## src/rtl/booth_share_pkg.sv

```systemverilog
// Shared types and sizing helpers for the booth multiplier share controller.
// Holds the FSM state encoding, default widths and the counter-width function.
package booth_share_pkg;

    typedef enum logic [2:0] {
        IDLE,
        ISSUE,
        SETTLE,
        WAIT,
        DONE
    } state_t;

    localparam int DEF_W  = 8;
    localparam int DEF_PW = 2 * DEF_W;

    // Bits needed to count up to max(settle, timeout).
    function automatic int cnt_width(input int settle, input int timeout);
        int m;
        int w;
        m = (settle > timeout) ? settle : timeout;
        w = 1;
        while ((1 << w) < (m + 1)) begin
            w++;
        end
        return w;
    endfunction

endpackage

```

## src/rtl/rr_pick2.sv

```systemverilog
// Combinational two-way round-robin picker.
// Ports: req0/req1 requests, ptr preferred port; grant_valid any request, grant_idx winner.
module rr_pick2 (
    input  logic req0,
    input  logic req1,
    input  logic ptr,
    output logic grant_valid,
    output logic grant_idx
);

    always_comb begin
        grant_valid = req0 | req1;
        grant_idx   = 1'b0;
        unique case ({req1, req0})
            2'b11:   grant_idx = ptr;
            2'b10:   grant_idx = 1'b1;
            default: grant_idx = 1'b0;
        endcase
    end

endmodule

```

## src/rtl/booth_share_ctrl.sv

```systemverilog
// Time-shares one sequential booth multiplier between two requesters.
// Ports: req/a/b in and gnt/done/res out per port; mul_* drive/observe booth; busy, err status.
module booth_share_ctrl
    import booth_share_pkg::*;
#(
    parameter int W       = DEF_W,
    parameter int SETTLE  = 2,
    parameter int TIMEOUT = 64
) (
    input  logic             clk,
    input  logic             rst,
    input  logic             req0,
    input  logic [W-1:0]     a0,
    input  logic [W-1:0]     b0,
    output logic             gnt0,
    output logic             done0,
    output logic [2*W-1:0]   res0,
    input  logic             req1,
    input  logic [W-1:0]     a1,
    input  logic [W-1:0]     b1,
    output logic             gnt1,
    output logic             done1,
    output logic [2*W-1:0]   res1,
    output logic             mul_start,
    output logic [W-1:0]     mul_in1,
    output logic [W-1:0]     mul_in2,
    input  logic             mul_valid,
    input  logic [2*W-1:0]   mul_out,
    output logic             busy,
    output logic             err
);

    localparam int PW = (W == DEF_W) ? DEF_PW : 2 * W;
    localparam int CW = cnt_width(SETTLE, TIMEOUT);
    localparam logic [CW-1:0] SET_LAST = CW'(SETTLE - 1);
    localparam logic [CW-1:0] TO_LAST  = CW'(TIMEOUT - 1);

    state_t        state;
    logic          owner;
    logic          ptr;
    logic [CW-1:0] cnt;
    logic          grant_valid;
    logic          grant_idx;

    rr_pick2 u_pick (
        .req0        (req0),
        .req1        (req1),
        .ptr         (ptr),
        .grant_valid (grant_valid),
        .grant_idx   (grant_idx)
    );

    always_ff @(posedge clk or posedge rst) begin
        if (rst) begin
            state     <= IDLE;
            owner     <= 1'b0;
            ptr       <= 1'b0;
            cnt       <= '0;
            gnt0      <= 1'b0;
            gnt1      <= 1'b0;
            done0     <= 1'b0;
            done1     <= 1'b0;
            res0      <= '0;
            res1      <= '0;
            mul_start <= 1'b0;
            mul_in1   <= '0;
            mul_in2   <= '0;
            busy      <= 1'b0;
            err       <= 1'b0;
        end else begin
            gnt0      <= 1'b0;
            gnt1      <= 1'b0;
            done0     <= 1'b0;
            done1     <= 1'b0;
            err       <= 1'b0;
            mul_start <= 1'b0;
            unique case (state)
                IDLE: begin
                    if (grant_valid) begin
                        owner     <= grant_idx;
                        mul_in1   <= grant_idx ? a1 : a0;
                        mul_in2   <= grant_idx ? b1 : b0;
                        gnt0      <= ~grant_idx;
                        gnt1      <= grant_idx;
                        mul_start <= 1'b1;
                        busy      <= 1'b1;
                        state     <= ISSUE;
                    end
                end
                ISSUE: begin
                    cnt   <= '0;
                    state <= booth_share_pkg::SETTLE;
                end
                booth_share_pkg::SETTLE: begin
                    // booth may still show valid from its previous op here
                    if (cnt == SET_LAST) begin
                        cnt   <= '0;
                        state <= WAIT;
                    end else begin
                        cnt <= cnt + 1'b1;
                    end
                end
                WAIT: begin
                    // a valid on the final timeout cycle still counts
                    if (mul_valid) begin
                        if (owner) res1 <= mul_out[PW-1:0];
                        else       res0 <= mul_out[PW-1:0];
                        done0 <= ~owner;
                        done1 <= owner;
                        cnt   <= '0;
                        state <= DONE;
                    end else if (cnt == TO_LAST) begin
                        if (owner) res1 <= '0;
                        else       res0 <= '0;
                        done0 <= ~owner;
                        done1 <= owner;
                        err   <= 1'b1;
                        cnt   <= '0;
                        state <= DONE;
                    end else begin
                        cnt <= cnt + 1'b1;
                    end
                end
                DONE: begin
                    ptr   <= ~owner;
                    busy  <= 1'b0;
                    state <= IDLE;
                end
                default: begin
                    busy  <= 1'b0;
                    state <= IDLE;
                end
            endcase
        end
    end

endmodule

```

## config.mk

```make
export PLATFORM = asap7
export DESIGN_NAME = booth_share_ctrl
export DESIGN_NICKNAME = d
export VERILOG_FILES = /design/src/rtl/booth_share_pkg.sv /design/src/rtl/rr_pick2.sv /design/src/rtl/booth_share_ctrl.sv
export SDC_FILE = /design/constraint.sdc
export NUM_CORES = 1
export LEC_CHECK = 0
export BUFFER_PORTS_ARGS = -buffer_cell BUFx2_ASAP7_75t_R
export CAP_MARGIN = 10
export CORE_ASPECT_RATIO = 0.6
export CORE_UTILIZATION = 58
export CORNER = TC
export DETAILED_ROUTE_END_ITERATION = 16
export PLACE_DENSITY = 0.88
export SLEW_MARGIN = 10
export SYNTH_ARGS = -nofsm -noshare
export SYNTH_HDL_FRONTEND = slang
export SYNTH_HIERARCHICAL = 1
export SYNTH_MINIMUM_KEEP_SIZE = 0
export SYNTH_SLANG_ARGS = --single-unit
```

## constraint.sdc

```tcl
# times in ps, capacitances in fF
create_clock -name clk -period 660 [get_ports clk]
set_input_delay 99 -clock clk [delete_from_list [all_inputs] [get_ports clk]]
set_output_delay 99 -clock clk [all_outputs]
set_load 10 [all_outputs]
```

==> results of run 1 <==
==> how the worst min path moves through the flow <==
stage / slack, ps / depth (start not counted) / from / endpoint
after detailed placement: 58 / 1 / mul_in1[7] / mul_in1[7]
after global routing: 59 / 1 / mul_in1[7] / mul_in1[7]
after global placement: 58 / 1 / mul_in1[5] / mul_in1[5]
after floorplan: 56 / 1 / mul_in1[0] / mul_in1[0]
final: 58 / 1 / mul_in1[7] / mul_in1[7]
after CTS: 58 / 1 / mul_in1[7] / mul_in1[7]
==> area by class of cell <==
class / count / area (um^2) / share of cell area
Tie cell: 67 / 2.93 / 0.0471
Clock buffer: 14 / 1.88 / 0.0302
Inverter: 91 / 4.05 / 0.0652
Timing Repair Buffer: 108 / 7.89 / 0.127
Multi-Input combinational cell: 188 / 18.5 / 0.298
Sequential cell: 67 / 25.4 / 0.408
Tap cell: 52 / 1.52 / 0.0244
==> layer usage <==
metal / global-route usage / vias to the layer above
M1: - / 1396
M2: 0.254 / 1951
M3: 0.170 / 358
M4: 0.0449 / 60
M5: 0.0334 / 0
M6: 0 / 0
M7: 0 / -
==> placed cells by master, fill, tap and decap left out, types with 2 or more instances in the layout <==
| cell | Yosys | routed |
|---|---|---|
| BUFx4 | 0 | 9 |
| BUFx2 | 9 | 107 |
| AO21x2 | 17 | 17 |
| OR3x2 | 2 | 2 |
| AND2x2 | 50 | 50 |
| INVx1 | 89 | 88 |
| TIEHIx1 | 1 | 67 |
| NAND2x1 | 21 | 21 |
| OA21x2 | 2 | 2 |
| OA211x2 | 17 | 17 |
| NOR2x1 | 7 | 7 |
| BUFx8 | 0 | 2 |
| OR5x1 | 2 | 2 |
| AO21x1 | 29 | 29 |
| BUFx10 | 0 | 3 |
| OR4x1 | 3 | 3 |
| OR3x1 | 7 | 7 |
| AOI21x1 | 16 | 16 |
| DFFASRHQNx1 | 67 | 67 |
| INVx3 | 2 | 2 |
| AND3x1 | 2 | 2 |
| AOI22x1 | 6 | 6 |
==> stage by stage <==
step	cell area, um^2	hold slack, ps
2_1_floorplan	52.5	56.0
3_5_place_dp	60.3	58.3
6_report	62.2	57.6
4_1_cts	62.2	57.8
5_1_grt	62.2	58.8
3_3_place_gp	60.3	57.9
==> power groups by stage <==
stage	registers (mW)	clock network, mW	logic, mW
final	0.209	0.0928	0.396
after global routing	0.211	0.0971	0.409
after CTS	0.208	0.0933	0.397
after detailed placement	0.212	0	0.395
after global placement	0.210	0	0.392
after floorplan	0.204	0	0.337
==> cell families after synthesis <==
logic type / Yosys count / synth area share
buf+inv: 108 / 0.114
simple gates: 97 / 0.174
compound gates: 90 / 0.196
flops: 67 / 0.512
xor+xnor: 1 / 0.00323
other cells: 1 / 0.000881
==> synth_stat cells, drive strengths merged, types with 3 or more instances <==
cell type | count | area (um^2)
NAND2 | 21 | 1.84
OR3 | 9 | 0.816
BUF | 17 | 1.62
OR4 | 3 | 0.306
NOR2 | 7 | 0.612
INV | 91 | 4.04
AOI22 | 6 | 0.875
AOI21 | 16 | 1.87
AND2 | 50 | 4.37
DFFASRHQN | 67 | 25.4
AO21 | 46 | 4.27
OA211 | 17 | 1.98
==> sequential cells by signal (all words and copies together), names as in the netlist <==
name / flops
busy: 1
done1: 1
cnt: 7
done0: 1
gnt0: 1
owner: 1
err: 1
gnt1: 1
mul_start: 1
res0: 16
ptr: 1
mul_in2: 8
state: 3
res1: 16
mul_in1: 8
==> worst reg2reg max path, stage delays in order (launching register included) <==
cell and delay (ps):
DFFASRHQNx1 87, NAND2x1 42, OR3x1 103, INVx1 97, OA211x2 76, AOI21x1 15
==> results.json, run 1 <==
{
  "tightestPinTransition_ps": 206,
  "cpMaxStageDelayCell": "OR3x1",
  "fmax_ghz": 2.26,
  "coreArea_um2": 83.4,
  "cp.required_ps": 699,
  "routed_wl_um": 1030,
  "p_switching_mw": 0.335,
  "dr_wl_m3_um": 437,
  "clk_pin_slew_ps": 21,
  "crit_fanout": 19,
  "m4_length_um": 165,
  "cp_num_cells": 5,
  "drv_cap": 0,
  "fill_cells": 407,
  "finalSetupViolations": 0,
  "die_y_um": 9.17,
  "synth_ff_type": "DFFASRHQNx1",
  "pre_cts_ws_ps": 202,
  "place_hpwl_um": 775,
  "cpPeakStageDelay_ps": 103,
  "r2r-start": "state[1]",
  "post_cts_resized": 0,
  "hold_viol": 0,
  "syn_inst": 364,
  "cp-endpoint": "mul_in2[6]",
  "drive_above_1_share": 0.407,
  "internal_power_mw": 0.362,
  "cp_top_family": "simple AND/OR/NAND/NOR gates",
  "fin_crit_sh": 0.669,
  "end_kind": "register",
  "cts_setup_buffers": 0,
  "fp.dieArea_um2": 128,
  "start_kind": "register",
  "grt_use_total": 0.101,
  "viasPerCell": 6.41,
  "rr_endpoint": "mul_in2[6]",
  "diodes": 0,
  "htreeDepth": 3,
  "rrSetupSlack_ps": 218,
  "wirelength_m2_um": 384,
  "ys_types": 29,
  "cp.arrival_ps": 481,
  "status": "completed",
  "final_nets": 585,
  "dr.pass1.iters": 3,
  "io_buffers": 107,
  "async_reset_ff_frac": 1.00,
  "criticalPathCategory": "reg -> reg",
  "wl_per_cell_um": 1.75,
  "drc_errors": 0,
  "ys_seq_elements": 67,
  "synthToLayoutAreaGrowth_pct": 25.3,
  "worstSetupStartpoint": "state[1]",
  "cts_tree": "done",
  "via_count": 3765,
  "ios": 108,
  "layout_min_cycle_time_ps": 442,
  "finClkSkew_ps": 3.60,
  "place_inst": 573,
  "swShare": 0.480,
  "max_slew_margin": 0.355,
  "total_power_mw": 0.697,
  "crit_chain": "NAND2x1 > OR3x1 > INVx1 > OA211x2 > AOI21x1",
  "layout_setup_ws_ps": 218,
  "slew_violations": 0,
  "p_clk_frac": 0.133,
  "r2r.worst_path.cells": 5,
  "seqPwrFrac": 0.299,
  "cts-root-buf": "BUFx4",
  "grt_pass1_vias": 3398,
  "hold_class": "reg -> reg",
  "fin_tns_setup_ps": 0,
  "cts_buffers": 9,
  "start_util": 0.595,
  "rsz0062_at_grt": "no",
  "ctsHoldBuffers": 0,
  "ys_seq_area_frac": 0.512,
  "gr-total-overflow": 0,
  "synth-warning-count": 33,
  "top_layer_used": "M5",
  "utilization": 0.746,
  "syn_avg_cell_area_um2": 0.136,
  "power_frac_comb": 0.568,
  "synthesis.area_um2": 49.6,
  "clk_latency_ps": 61,
  "gp_congestion": 0.577,
  "drtIter0Drc": 112,
  "p_leak_nw": 43.0,
  "grt_pass1_wl_um": 1660,
  "cts.sinks": 67,
  "path_buf_inv": 1,
  "grt_start_max_net_pins": 68,
  "layout.cells.non_filler": 587,
  "fp.dieW_um": 13.9,
  "clock_path_buffers": 2,
  "drtAntennaViolNets": 0,
  "rows": 26,
  "cellPowerDensity_nw_per_um2": 11200,
  "peakVddDrop_uv": 2420
}
No activity file was read; power rests on OpenSTA's default activity.
==> run 2, diff against run 1 <==
--- a/config.mk
+++ b/config.mk
@@ -8,10 +8,10 @@
 export BUFFER_PORTS_ARGS = -buffer_cell BUFx2_ASAP7_75t_R
 export CAP_MARGIN = 10
 export CORE_ASPECT_RATIO = 0.6
-export CORE_UTILIZATION = 58
+export CORE_UTILIZATION = 53
 export CORNER = TC
 export DETAILED_ROUTE_END_ITERATION = 16
-export PLACE_DENSITY = 0.88
+export PLACE_DENSITY = 0.81
 export SLEW_MARGIN = 10
 export SYNTH_ARGS = -nofsm -noshare
 export SYNTH_HDL_FRONTEND = slang
==> constraint.sdc (replaced) <==
# times in ps, capacitances in fF
create_clock -name clk -period 430 [get_ports clk]
set_input_delay 64.5 -clock clk [delete_from_list [all_inputs] [get_ports clk]]
set_output_delay 64.5 -clock clk [all_outputs]
set_load 10 [all_outputs]
==> run 2 against run 1 <==
  * Global-route usage decreased by 0.50 points
  * Sequential power is 53% higher
  * Combinational power is 54% higher
  * Cell count rose by 0.85%
  * Clock skew barely moved
  * Critical path type unchanged
  * Largest cell class unchanged
  * Highest routed layer unchanged
==> results.json, run 2 (synthesis gave the netlist of run 1 again) <==
{
  "cp.required_ps": 475,
  "tightestPinTransition_ps": 147,
  "diodes": 0,
  "coreArea_um2": 90.5,
  "fp.dieArea_um2": 138,
  "grt_pass1_wl_um": 1670,
  "final_cell_area_um2": 62.5,
  "viasPerCell": 6.23,
  "layout_min_cycle_time_ps": 353,
  "rsz0062_at_grt": "no",
  "drc_errors": 0,
  "clk_latency_ps": 62,
  "cellPowerDensity_nw_per_um2": 17200,
  "ctsHoldBuffers": 0,
  "cts_buffers": 9,
  "cts_setup_buffers": 0,
  "fin_tns_setup_ps": 0,
  "grt_pass1_vias": 3461,
  "placed_area_um2": 60.5,
  "finClkSkew_ps": 3.64,
  "rows": 27,
  "place_inst": 576,
  "fp.dieW_um": 14.5,
  "grt_use_total": 0.0962,
  "slew_violations": 0,
  "cts-root-buf": "BUFx4",
  "peakVddDrop_uv": 3510,
  "gr-total-overflow": 0,
  "fin_crit_sh": 0.822,
  "hold_viol": 0,
  "final_cell_mix": "BUFx2, INVx1, DFFASRHQNx1, TIEHIx1, AND2x2",
  "final_nets": 586,
  "place_hpwl_um": 788,
  "final_common_cell": "BUFx2",
  "dr.pass1.iters": 3,
  "gp_congestion": 0.548,
  "finalSetupViolations": 0,
  "ios": 108,
  "die_y_um": 9.50,
  "io_buffers": 107,
  "layout.cells.non_filler": 592,
  "via_count": 3688,
  "p_leak_nw": 43.4,
  "drive_above_1_share": 0.411,
  "multi_input_area_um2": 18.5,
  "fmax_ghz": 2.83,
  "largestRegisters": "res0 (16), res1 (16)",
  "max_slew_margin": 0.539,
  "status": "completed",
  "post_cts_resized": 0,
  "criticalPathCategory": "reg -> reg",
  "routed_wl_um": 1030,
  "drtIter0Drc": 109,
  "start_util": 0.548,
  "end_kind": "register",
  "hold-worst-slack_ps": 28.7,
  "drv_cap": 0,
  "synthToLayoutAreaGrowth_pct": 26.0,
  "clock_path_buffers": 2,
  "clk_pin_slew_ps": 22,
  "crit_fanout": 17,
  "rrSetupSlack_ps": 77,
  "cts.sinks": 67,
  "wl_per_cell_um": 1.74,
  "fill_cells": 492,
  "drtAntennaViolNets": 0,
  "htreeDepth": 3,
  "cts_tree": "done",
  "ff_latch_area_um2": 25.4,
  "cp.arrival_ps": 399,
  "grt_start_max_net_pins": 40,
  "start_kind": "register",
  "hold_class": "in -> async"
}
[run 2: cell types whose count changed in the layout (fill, tap and decap cells not counted), sizes merged]
cell / change
BUF: +1
INV: +2
[run 2: final cells by class]
| cell class | instances | share of cell area |
|---|---|---|
| clock inverters | 2 | 0.00256 |
| multi-input cells | 188 | 0.297 |
| flip-flops and latches | 67 | 0.406 |
| well taps | 54 | 0.0252 |
| repair buffers | 109 | 0.128 |
| tie cells | 67 | 0.0469 |
| clock buffers | 14 | 0.0296 |
| inverters | 91 | 0.0648 |
[run 2: per-layer routing]
metal / part of all wire / vias to the layer above / GRT usage / routed length [um]
M3: 0.43 / 302 / 0.168 / 443
M6: 0 / 0 / 0 / 0
M5: 0.039 / 0 / 0.0264 / 40
M4: 0.15 / 61 / 0.0467 / 150
M7: 0 / - / 0 / 0
M1: - / 1400 / - / -
M2: 0.39 / 1925 / 0.234 / 398
[run 2: path summary, 6_finish.rpt]
path / start / to / cells past startpoint
max: cnt[0] / res0[4] / 5
min: rst / mul_in1[4] / 2
max reg2reg: cnt[0] / res0[4] / 5
min reg2reg: mul_in2[6] / mul_in2[6] / 1
max in group asynchronous: rst / cnt[4] / 3
min in group clk: a0[7] / mul_in1[7] / 4
[run 2: metrics by stage]
stage	power [mW]	util	setup slack, ps
2_1_floorplan	0.830	-	122
3_3_place_gp	0.926	0.669	95.3
3_5_place_dp	0.932	0.669	87.5
4_1_cts	1.08	0.691	83.6
5_1_grt	1.11	0.691	69.1
6_report	1.07	0.691	76.6
[run 2: report_power, final]
part / switching, mW / internal (mW) / total (mW) / leakage [nW]
sequential: 0.0463 / 0.272 / 0.319 / 11.0
combinational: 0.406 / 0.202 / 0.609 / 29.8
clock: 0.0651 / 0.0820 / 0.147 / 2.58
[run 2: critical path, stage by stage (launching register included)]
cell	delay [ps]
DFFASRHQNx1	83
OR5x1	76
OA31x2	37
OR3x2	62
INVx3	40
AO21x2	28
==> run 3, diff against run 2 <==
==> constraint.sdc (replaced) <==
# times in ps, capacitances in fF
create_clock -name clk -period 330 [get_ports clk]
set_input_delay 49.5 -clock clk [delete_from_list [all_inputs] [get_ports clk]]
set_output_delay 49.5 -clock clk [all_outputs]
set_load 10 [all_outputs]
==> run 3 against run 2 <==
  * Via count rose by 1.7%
  * Non-clock buffer count up 7
  * Clock power up 22%
  * Wire length grew 1.1%
  * Clock-buffer cell count down 2
  * Largest cell class unchanged
==> results.json, run 3 (synthesis gave the netlist of run 1 again) <==
{
  "p_clk_frac": 0.129,
  "power_frac_comb": 0.580,
  "p_switching_mw": 0.684,
  "cp_top_family": "simple AND/OR/NAND/NOR gates",
  "dr_wl_m3_um": 431,
  "slew_violations": 0,
  "die_y_um": 9.50,
  "utilization": 0.696,
  "gr-total-overflow": 0,
  "clk_latency_ps": 62,
  "routed_wl_um": 1040,
  "rrSetupSlack_ps": 28,
  "cellPowerDensity_nw_per_um2": 22200,
  "drive_above_1_share": 0.418,
  "rr_endpoint": "res0[8]",
  "path_buf_inv": 1,
  "cpMaxStageDelayCell": "DFFASRHQNx1",
  "fp.dieW_um": 14.5,
  "crit_chain": "OR5x1 > OA31x2 > OR3x2 > INVx3 > AO21x2",
  "hold_viol": 0,
  "fin_crit_sh": 0.914,
  "synthToLayoutAreaGrowth_pct": 26.9,
  "diodes": 0,
  "post_cts_resized": 0,
  "fp.dieArea_um2": 138,
  "via_count": 3749,
  "status": "completed",
  "ios": 108,
  "start_kind": "register",
  "drc_errors": 0,
  "start_util": 0.548,
  "grt_use_total": 0.0953,
  "place_hpwl_um": 802,
  "hold-worst-slack_ps": 7.20,
  "layout_min_cycle_time_ps": 302,
  "viasPerCell": 6.26,
  "criticalPathCategory": "reg -> reg",
  "htreeDepth": 3,
  "gp_congestion": 0.581,
  "seqPwrFrac": 0.291,
  "swShare": 0.489,
  "fin_tns_setup_ps": 0,
  "largestRegisters": "res0 (16), res1 (16)",
  "finClkSkew_ps": 3.44,
  "cpPeakStageDelay_ps": 71,
  "clock_path_buffers": 2,
  "r2r-start": "cnt[4]",
  "cts.sinks": 67,
  "grt_pass1_wl_um": 1660,
  "ctsHoldBuffers": 0,
  "total_power_mw": 1.40,
  "dr.pass1.iters": 4,
  "cts_tree": "done",
  "pre_cts_ws_ps": 32.2,
  "end_kind": "register",
  "drv_cap": 0,
  "final_cell_mix": "BUFx2, INVx1, DFFASRHQNx1, TIEHIx1, AND2x2",
  "m4_length_um": 160,
  "max_slew_margin": 0.557,
  "drtAntennaViolNets": 0,
  "final_common_cell": "BUFx2",
  "finalSetupViolations": 0,
  "io_buffers": 107,
  "rsz0062_at_grt": "no",
  "cts-root-buf": "BUFx4",
  "cts_buffers": 9,
  "layout_setup_ws_ps": 28.5,
  "grt_start_max_net_pins": 44,
  "fmax_ghz": 3.32,
  "r2r.worst_path.cells": 5,
  "grt_pass1_vias": 3445,
  "cts_setup_buffers": 0,
  "crit_fanout": 17,
  "p_leak_nw": 44.4,
  "peakVddDrop_uv": 4560,
  "wl_per_cell_um": 1.74,
  "clk_pin_slew_ps": 24,
  "final_nets": 593,
  "coreArea_um2": 90.5,
  "internal_power_mw": 0.713,
  "cp.arrival_ps": 348,
  "drtIter0Drc": 104,
  "hold_class": "in -> async",
  "rows": 27,
  "wirelength_m2_um": 407,
  "cp.required_ps": 376,
  "tightestPinTransition_ps": 142
}
run 3: cell count changes in the layout (fill, tap and decap cells not counted), sizes merged:
cell	previous run	this run
BUF	123	128
INV	93	95
run 3: worst max path at each step:
stage / from / end / slack (ps) / cells after the start
finish: cnt[4] / res0[8] / 28 / 5
floorplan: cnt[0] / res0[10] / 22 / 7
detailed placement: state[1] / mul_in1[6] / 32 / 5
CTS: cnt[4] / res0[10] / 31 / 5
global placement: state[0] / mul_in2[7] / 35 / 5
global route: state[1] / mul_in1[0] / 20 / 5
run 3: final cells by class:
class,count,area (um^2)
flip-flops and latches,67,25.4
fillers,491,27.5
inverters,91,4.05
clock inverters,4,0.379
clock buffers,12,1.47
well taps,54,1.57
repair buffers,116,8.65
multi-input cells,188,18.5
tie cells,67,2.93
run 3: layer usage:
layer | track usage | vias to the layer above | share of wire
M7 | 0 | - | 0
M1 | - | 1414 | -
M5 | 0.0305 | 0 | 0.042
M6 | 0 | 0 | 0
M2 | 0.235 | 1957 | 0.39
M4 | 0.0441 | 67 | 0.15
M3 | 0.161 | 311 | 0.41
run 3: power groups by stage:
stage / sequential, mW / clock [mW] / combinational, mW
finish: 0.407 / 0.180 / 0.810
global route: 0.412 / 0.189 / 0.837
CTS: 0.407 / 0.182 / 0.813
detailed placement: 0.413 / 0 / 0.811
global placement: 0.412 / 0 / 0.804
floorplan: 0.407 / 0 / 0.675
run 3: per-stage QoR:
step / std cells / instance area (um^2)
global placement: 583 / 61.1
detailed placement: 583 / 61.1
finish: 599 / 63.0
global route: 599 / 63.0
floorplan: 430 / 52.5
CTS: 599 / 63.0
